==> config.mk <==
export PLATFORM = asap7
export DESIGN_NAME = fetch_prefetch_queue
export DESIGN_NICKNAME = d
export VERILOG_FILES = /design/src/rtl/fetch_prefetch_queue.sv
export SDC_FILE = /design/constraint.sdc
export NUM_CORES = 1
export LEC_CHECK = 0
export BUFFER_PORTS_ARGS = -buffer_cell BUFx4_ASAP7_75t_R
export CORE_MARGIN = 1
export CORE_UTILIZATION = 35
export CORNER = WC
export CTS_BUF_LIST = BUFx2_ASAP7_75t_R BUFx4_ASAP7_75t_R BUFx8_ASAP7_75t_R
export DETAILED_ROUTE_END_ITERATION = 8
export SLEW_MARGIN = 20
export SYNTH_ARGS = -nofsm -noshare
export SYNTH_HDL_FRONTEND = slang
export SYNTH_SLANG_ARGS = --single-unit
==> constraint.sdc <==
# times in ps, capacitances in fF
create_clock -name Clk -period 722 [get_ports Clk]
set_input_delay 144.4 -clock Clk [delete_from_list [all_inputs] [get_ports Clk]]
set_output_delay 144.4 -clock Clk [all_outputs]
set_load 5 [all_outputs]
==> src/rtl/fetch_prefetch_queue.sv <==
// Prefetching fetch unit: sequential IMEM requests buffered into a
// DEPTH-entry queue of {instr, pc} with redirect/flush and backpressure.
module fetch_prefetch_queue #(
    parameter int unsigned           ADDR_WIDTH  = 32,
    parameter int unsigned           INSTR_WIDTH = 32,
    parameter int unsigned           DEPTH       = 4,
    parameter logic [ADDR_WIDTH-1:0] RESET_PC    = '0,
    parameter int unsigned           PC_STEP     = 4
) (
    input  logic                         Clk,
    input  logic                         Reset,
    output logic                         ImemReqValid,
    output logic [ADDR_WIDTH-1:0]        ImemReqAddr,
    input  logic                         ImemRespValid,
    input  logic [INSTR_WIDTH-1:0]       ImemRespData,
    input  logic                         Redirect,
    input  logic [ADDR_WIDTH-1:0]        RedirectPC,
    input  logic                         Stall,
    output logic                         OutValid,
    input  logic                         OutReady,
    output logic [INSTR_WIDTH-1:0]       OutInstruction,
    output logic [ADDR_WIDTH-1:0]        OutPC,
    output logic [ADDR_WIDTH-1:0]        OutPCNext,
    output logic [$clog2(DEPTH+1)-1:0]   Count
);

    localparam int unsigned           PW   = $clog2(DEPTH);
    localparam int unsigned           CW   = $clog2(DEPTH+1);
    localparam logic [ADDR_WIDTH-1:0] STEP = ADDR_WIDTH'(PC_STEP);
    localparam logic [CW:0]           CAP  = (CW+1)'(DEPTH);

    logic [INSTR_WIDTH-1:0] q_instr [DEPTH];
    logic [ADDR_WIDTH-1:0]  q_pc    [DEPTH];

    logic [PW-1:0]         wptr;
    logic [PW-1:0]         rptr;
    logic [CW-1:0]         count;
    logic [ADDR_WIDTH-1:0] fetch_pc;
    logic [ADDR_WIDTH-1:0] inflight_pc;
    logic                  inflight;
    logic                  push;
    logic                  pop;
    logic                  issue;
    logic [CW:0]           credit;

    assign pop  = (count != '0) && OutReady;
    assign push = ImemRespValid && inflight && !Redirect;

    // Slots already promised (queued + in flight) minus the one leaving now.
    assign credit = {1'b0, count} + (CW+1)'(inflight) - (CW+1)'(pop);
    assign issue  = !Reset && !Redirect && !Stall && (credit < CAP);

    assign ImemReqValid = issue;
    assign ImemReqAddr  = fetch_pc;
    assign Count        = count;
    assign OutValid     = (count != '0);

    always_comb begin
        OutInstruction = '0;
        OutPC          = '0;
        OutPCNext      = '0;
        if (OutValid) begin
            OutInstruction = q_instr[rptr];
            OutPC          = q_pc[rptr];
            OutPCNext      = q_pc[rptr] + STEP;
        end
    end

    always_ff @(posedge Clk) begin
        if (Reset) begin
            fetch_pc    <= RESET_PC;
            inflight    <= 1'b0;
            inflight_pc <= '0;
            wptr        <= '0;
            rptr        <= '0;
            count       <= '0;
        end else if (Redirect) begin
            fetch_pc <= RedirectPC;
            inflight <= 1'b0;
            wptr     <= '0;
            rptr     <= '0;
            count    <= '0;
        end else begin
            if (issue) begin
                fetch_pc    <= fetch_pc + STEP;
                inflight_pc <= fetch_pc;
                inflight    <= 1'b1;
            end else if (ImemRespValid) begin
                inflight <= 1'b0;
            end
            if (push) begin
                wptr <= wptr + PW'(1);
            end
            if (pop) begin
                rptr <= rptr + PW'(1);
            end
            count <= count + CW'(push) - CW'(pop);
        end
    end

    always_ff @(posedge Clk) begin
        if (!Reset && push) begin
            q_instr[wptr] <= ImemRespData;
            q_pc[wptr]    <= inflight_pc;
        end
    end

endmodule

== After elaboration in Yosys (flattened, before gate mapping) ==
Memories as Yosys holds them, arrays and structs flattened. A register that Yosys moved wholly into a read port is not among the register bits.
Index checks and enable logic that the tools add are counted.
Storage, ports and cells
  memory bits (writable): 256
  register bits after elaboration: 72
  logic and storage cells: 46
  bits of input ports: 70
  memories kept: 2
  output and inout bits: 133
Memories
  q_instr: depth 4, width 32, rd ports 1, clocked after memory_dff 1, write ports 1, line 32  | logic [INSTR_WIDTH-1:0] q_instr [DEPTH];
  q_pc: depth 4, width 32, rd ports 1, clocked after memory_dff 1, write ports 1, line 33  | logic [ADDR_WIDTH-1:0] q_pc [DEPTH];
Operators by class
  bitwise logic cells: 1
  magnitude comparators: 1
  multiplexer cells: 13
  $add $sub $neg: 8
  reductions and logical operators: 15
Operators with widths (count)
  $mux 32: 5
  $add 32x3->32 const B: 2
  $mux 2: 4
  $logic_and 1x1->1: 7
  $add 2x1->2 const B: 2
  $add 3x1->4: 1
  $lt 4x3->1 const B: 1
  $mux 1: 4
  $reduce_bool 2->1: 2
  $sub 4x1->4: 1
  $add 3x1->3: 1
  $logic_not 1->1: 3
  $reduce_bool 3->1: 1
  $sub 3x1->3: 1
  $reduce_and 2->1: 1
  $reduce_or 2->1: 1
  $not 1->1: 1

== Logic depth before layout (Yosys ltp) ==
Gate-level depths: netlist of the first run.
  word-level depth: 7
  depth in mapped cells: 13
  mapped depth without buffers: 9

== Least setup slack after synthesis of the first run ==
No wires, ideal clock.
  path kind: reg-to-output
  start: register (tool-made name)
  end: output port OutPCNext[0]
  path buffers: 8
  required time: 577.6 ps
  slack: 22.9 ps
  cell stages (with the launch flop): 11
  data arrival time: 554.7 ps
  path through: DFFHQNx1 BUFx6f BUFx3 BUFx3 BUFx2 BUFx2 BUFx2 BUFx2 OA211x2 OA21x2 BUFx2
RTL lines
  end: declaration: line 23  | output logic [ADDR_WIDTH-1:0] OutPCNext,

==> results_dict.tcl, run 1 <==
set metrics [dict create \
    first_pass_iters 4 \
    via_count 17072 \
    cts_tree "built" \
    cellLeakagePower_nw 4229 \
    synth_area_per_cell_um2 0.1259 \
    hold_class "in -> reg" \
    cts.sinks 330 \
    place_hpwl_mm 3.983 \
    die_w_um 28.33 \
    nNetsFinal 2171 \
    cts_max_level 2 \
    clock-root-buffer "BUFx8" \
    tightest_slew_ps 230.1 \
    clk_latency_ps 123 \
    synth_most_common_cell "DFFHQNx1" \
    slew_violations 0 \
    setup_ws_ps -114.8 \
    vias_per_cell 7.188 \
    routed_wl_mm 5.772 \
    failed_checks "setup timing" \
    portBuffers 202 \
    yosysUniqueCellTypes 40 \
    ant_nets 0 \
    maxSlewHeadroom_pct 28.08 \
    async_flop_share_pct 0 \
    cts_buffer_depth 3 \
    power_density_mw_per_mm2 3954 \
    synthTopCellsByArea "DFFHQNx1, NAND2x1, AND2x2, OA211x2, AO21x1" \
    rsz0062_at_grt "yes" \
    die_h_um 28.33 \
    ios 203 \
    syn_to_final_growth_pct 16.57 \
    drc 0 \
    synth_warnings 1 \
    drt_iter0_drc 305 \
    synth_fp_nets 1999 \
    outcome "complete, but fails checks" \
    period_share_pct 115.9 \
    synth-seq-cells 330 \
    core_um2 688.7 \
    reg2reg_depth 7 \
    synth_top_area_cell "DFFHQNx1" \
    fin_setup_tns_ps -2386 \
    overflow 0 \
    nFillCells 3321 \
    fmax_mhz 1195 \
    cap_violations 0 \
    finClkSkew_ps 8.165 \
    finalHoldViolCount 0 \
    worstPathRequired_ps 578 \
    wl_per_cell_um 2.430 \
    grt_pass1_wl_mm 8.647 \
    die-area_um2 802.8 \
    numCtsBuffers 43 \
    yosysSeqAreaShare_pct 39.65 \
    row_count 97 \
    finalSetupViolations 27 \
    path_clk_slew_ps 22 \
    grt_max_degree 73 \
    worst_setup_path_start_kind "flip-flop" \
    postSynthCellCount 1928 \
    min_path_cells 3 \
    period_minus_slack_ps 836.8 \
    path_class "reg -> out" \
    drive_gt1_share_pct 45.22 \
    diodes 0 \
    path_max_fanout 6 \
    end_kind "primary output" \
    synth_top_area_share_pct 39.65 \
    grt_usage_pct 8.429 \
    synth_area_um2 242.7 \
    finalPower_mw 1.119 \
    synth_ff_type "DFFHQNx1" \
    hold_buffers 0 \
    ir_worst_vdd_mv 1.371 \
    gp_congestion 0.5469 \
    cp.arrival_ps 692 \
    initial_core_util_pct 35.24 \
    synthTopCellsByCount "DFFHQNx1, NAND2x1, AND2x2" \
    grt_pass1_vias 15549 \
]
[kinds of logic after synthesis]
| group | count (synthesis) | share of synthesized area (%) |
|---|---|---|
| AO/OA/AOI/OAI | 584 | 26.65 |
| XOR/XNOR | 17 | 1.129 |
| adder cells (fa/ha/maj) | 1 | 0.08410 |
| buffers and inverters | 356 | 9.023 |
| flip-flops | 330 | 39.65 |
| AND/OR/NAND/NOR | 640 | 23.46 |
[stage by stage]
step,area [um2],cells,setup slack [ps],utilization [%],hold slack [ps]
floorplan,242.7,1928,22.89,-,92.42
global placement,264.5,2276,-4.227,38.41,96.95
detailed placement,264.5,2276,-11.34,38.41,96.71
CTS,280.3,2367,-118.8,40.70,61.25
global route,282.9,2375,-132.0,41.08,58.37
finish,282.9,2375,-114.8,41.08,68.12
[repair_timing]
action / CTS / global route
gates resized for setup: 101 / 50
endpoints found under the setup margin: 60 / 68
cloned: 5 / 2
setup buffers: 9 / 6
pin swaps: 20 / 12
[report_power, final]
part           switching, mW  internal, mW  total [mW]
Clock                  0.159         0.207       0.367
Sequential            0.0284         0.479       0.508
Combinational          0.106         0.135       0.244
Total                  0.294         0.821        1.12
[routing by layer]
metal,up-vias,wire (um),track usage (%)
M7,-,0,0
M6,0,0,0
M5,0,169,1.691
M4,152,478,2.332
M3,834,2569,15.89
M2,9360,2554,21.35
M1,6726,-,-
[final timing paths]
path	slack [ps]	to	startpoint
worst max-delay path	-115	OutPCNext[14]	flip-flop
worst min-delay path	68	ImemReqAddr[15]$_SDFFE_PP0P_	RedirectPC[15]
worst max register to register	131	ImemReqAddr[31]$_SDFFE_PP0P_	ImemReqAddr[3]$_SDFFE_PP0P_
worst min register to register	97	q_pc[1][16]$_DFFE_PP_	q_pc[1][16]$_DFFE_PP_
[flip-flops by register name, summed over array words and instances (netlist names), named ones only]
register,cells
q_instr,128
q_pc,128
ImemReqAddr,32
inflight_pc,32
Count,3
rptr,2
wptr,2
inflight,1
[area by class of cell]
cell class / count / area [um2] / area share [%]
inverters: 163 / 7.363 / 2.602
flip-flops and latches: 330 / 96.29 / 34.03
clock inverters: 11 / 0.8894 / 0.3143
repair buffers: 319 / 34.45 / 12.18
clock buffers: 66 / 10.02 / 3.540
multi-input cells: 1242 / 126.8 / 44.80
repair inverters: 1 / 0.08748 / 0.03092
well taps: 243 / 7.086 / 2.504
[cells in the final DEF (no fill, tap or decap), types with 16 or more instances in the layout]
master,count
DFFHQNx1,328
NAND2x1,219
AND2x2,184
BUFx4,173
AO21x1,170
INVx1,158
OA21x2,138
OA211x2,137
NOR2x1,102
BUFx2,73
AOI21x1,64
BUFx8,51
BUFx6f,50
OR3x1,36
OR2x2,27
AO211x2,22
AND3x1,21
BUFx3,16
[critical path, cell delays in order, from the launching register on]
cell      delay [ps]
DFFHQNx3         119
BUFx6f            40
BUFx6f            27
BUFx6f            25
OA211x2           49
OA222x2           56
AND5x2            49
BUFx6f            39
AND3x4            42
AO21x1            31
OA211x2           57
BUFx6f            32
(Power assumes the default switching activity.)
==> inputs of run 2 (changes only) <==
--- a/config.mk
+++ b/config.mk
@@ -8,5 +8,5 @@
 export BUFFER_PORTS_ARGS = -buffer_cell BUFx4_ASAP7_75t_R
 export CORE_MARGIN = 1
-export CORE_UTILIZATION = 35
+export CORE_UTILIZATION = 25
 export CORNER = WC
 export CTS_BUF_LIST = BUFx2_ASAP7_75t_R BUFx4_ASAP7_75t_R BUFx8_ASAP7_75t_R
==> constraint.sdc (replaced) <==
# times in ps, capacitances in fF
create_clock -name Clk -period 750 [get_ports Clk]
set_input_delay 37.5 -clock Clk [delete_from_list [all_inputs] [get_ports Clk]]
set_output_delay 37.5 -clock Clk [all_outputs]
set_load 5 [all_outputs]
==> run 2 against run 1 <==
Net effect: the flow now finishes without violations; critical path type unchanged; final cell count increased by 4.5%; combinational power decreased by 8%; sequential cell count unchanged; wire length increased by 5.7%; global-route usage decreased by 1.9 points; clock skew increased by 0.50 ps; clock power decreased by 1%.
==> results_dict.tcl, run 2 (synthesized netlist as in run 1, its figures left out) <==
set metrics [dict create \
    reg2reg_slack_ps 148 \
    period_minus_slack_ps 749.3 \
    grt_usage_pct 6.485 \
    power_density_mw_per_mm2 3775 \
    ir_worst_vdd_mv 1.091 \
    hp-start "Reset" \
    via_count 17444 \
    outcome "finished, final reports clean" \
    initial_core_util_pct 25.13 \
    slew_violations 0 \
    rsz0062_at_grt "yes" \
    wl_m2_mm 2.812 \
    reg2reg_to "ImemReqAddr[14]$_SDFFE_PP0P_" \
    cts_buffer_depth 3 \
    grt_pass1_vias 16043 \
    die_w_um 33.16 \
    ios 203 \
    vias_per_cell 7.028 \
    grt_pass1_wl_mm 9.104 \
    min_path_cells 3 \
    hold_class "in -> reg" \
    wl_m3_mm 2.644 \
    drive_gt1_share_pct 46.17 \
    portBuffers 202 \
    wl_m4_um 472 \
    worstPathRequired_ps 713 \
    place_hpwl_mm 4.142 \
    core_um2 965.8 \
    setup_ws_ps 0.7228 \
    reg2reg_depth 9 \
    reg_top3 "q_instr (128), q_pc (128)" \
    path_max_fanout 8 \
    nNetsFinal 2232 \
    cts_tree "built" \
    worst_setup_path_start_kind "flip-flop" \
    hold_end "ImemReqAddr[5]$_SDFFE_PP0P_" \
    grt_max_degree 70 \
    finalHoldWorstSlack_ps 6.768 \
    path_class "reg -> out" \
    layout_common_cells "DFFHQNx1, NAND2x1, BUFx4" \
    die_h_um 33.16 \
    clk_latency_ps 124 \
    r2r-start "Count[1]$_SDFF_PP0_" \
    tightest_slew_ps 233.0 \
    maxSlewHeadroom_pct 27.19 \
    die-area_mm2 0.001099 \
    cts_max_level 2 \
    first_pass_iters 4 \
    clock-root-buffer "BUFx8" \
    path_clk_slew_ps 22 \
    cap_violations 0 \
    finClkSkew_ps 8.667 \
    wl_per_cell_um 2.459 \
    gp_congestion 0.5346 \
    finalSetupViolations 0 \
    finalHoldViolCount 0 \
    place_ws_ps 54.38 \
    overflow 0 \
    drt_iter0_drc 360 \
    cp.arrival_ps 712 \
    routed_wl_mm 6.103 \
    mostFrequentLayoutCell "DFFHQNx1" \
    period_share_pct 99.90 \
    fmax_mhz 1335 \
    row_count 115 \
    cellLeakagePower_nw 4098 \
    diodes 0 \
    end_kind "primary output" \
    drc 0 \
    cts.sinks 330 \
    numCtsBuffers 44 \
    syn_to_final_growth_pct 17.41 \
    ant_nets 0 \
]
==> run 2: changes by cell type in the layout (fill, tap and decap cells not counted), moves of 7 or more <==
cell    change
BUFx2      +86
BUFx3       -7
BUFx4      +20
BUFx4f      -8
BUFx6f     -30
==> run 2: where the power goes <==
part	switching (mW)	internal (mW)	total, mW
sequential	0.0270	0.461	0.489
combinational	0.0978	0.124	0.225
clock	0.155	0.206	0.362
==> run 2: stage by stage <==
step	instances	power [mW]	utilization, %	instance area, um2	TNS [ps]
after floorplan	1928	0.6715	-	242.7	0
after global placement	2265	0.7130	27.01	260.8	0
after detailed placement	2265	0.7148	27.01	260.8	0
after CTS	2471	1.082	29.33	283.3	-9.018
final	2482	1.076	29.51	285.0	0
after global routing	2482	1.110	29.51	285.0	-347.7
==> run 2: metal layers <==
layer / GRT usage [%] / up-vias / share of wire [%]
M3: 11.80 / 835 / 43
M5: 1.388 / 2 / 2.9
M6: 0 / 0 / 0
M7: 0 / - / 0
M2: 16.81 / 9602 / 46
M4: 1.785 / 155 / 7.7
M1: - / 6850 / -
==> run 2: layout make-up <==
| type | instances | area [um2] |
|---|---|---|
| clock buffers | 68 | 10.37 |
| clock inverters | 11 | 1.079 |
| fillers | 4153 | 680.8 |
| inverters | 163 | 7.290 |
| multi-input cells | 1242 | 125.1 |
| flip-flops and latches | 330 | 96.29 |
| well taps | 288 | 8.398 |
| repair buffers | 380 | 36.44 |
==> run 2: worst max-delay path by stage <==
stage	start	end	slack, ps	cells after the start
6_report	flip-flop	OutPCNext[25]	0.7	10
2_1_floorplan	flip-flop	OutPCNext[0]	158	10
4_1_cts	flip-flop	OutPCNext[24]	-5	11
3_5_place_dp	flip-flop	OutPCNext[24]	54	10
3_3_place_gp	flip-flop	OutPCNext[24]	62	10
5_1_grt	flip-flop	OutPCNext[24]	-28	11
==> run 2: critical path, cell delays in order (launching register included) <==
cell and delay (ps):
DFFHQNx3 117, BUFx12f 40, BUFx6f 27, NAND2x1 13, OA211x2 44, OA222x2 55
AND5x2 82, AND4x2 81, AND3x4 50, OA211x2 40, BUFx6f 30
==> run 2: what timing repair did <==
action,4_1_cts,5_1_grt
cloned,2,1
hold endpoints to repair,165,3
pin swaps,11,12
setup buffers,11,5
hold buffers,114,3
endpoints found under the setup margin,28,27
gates resized for setup,36,24
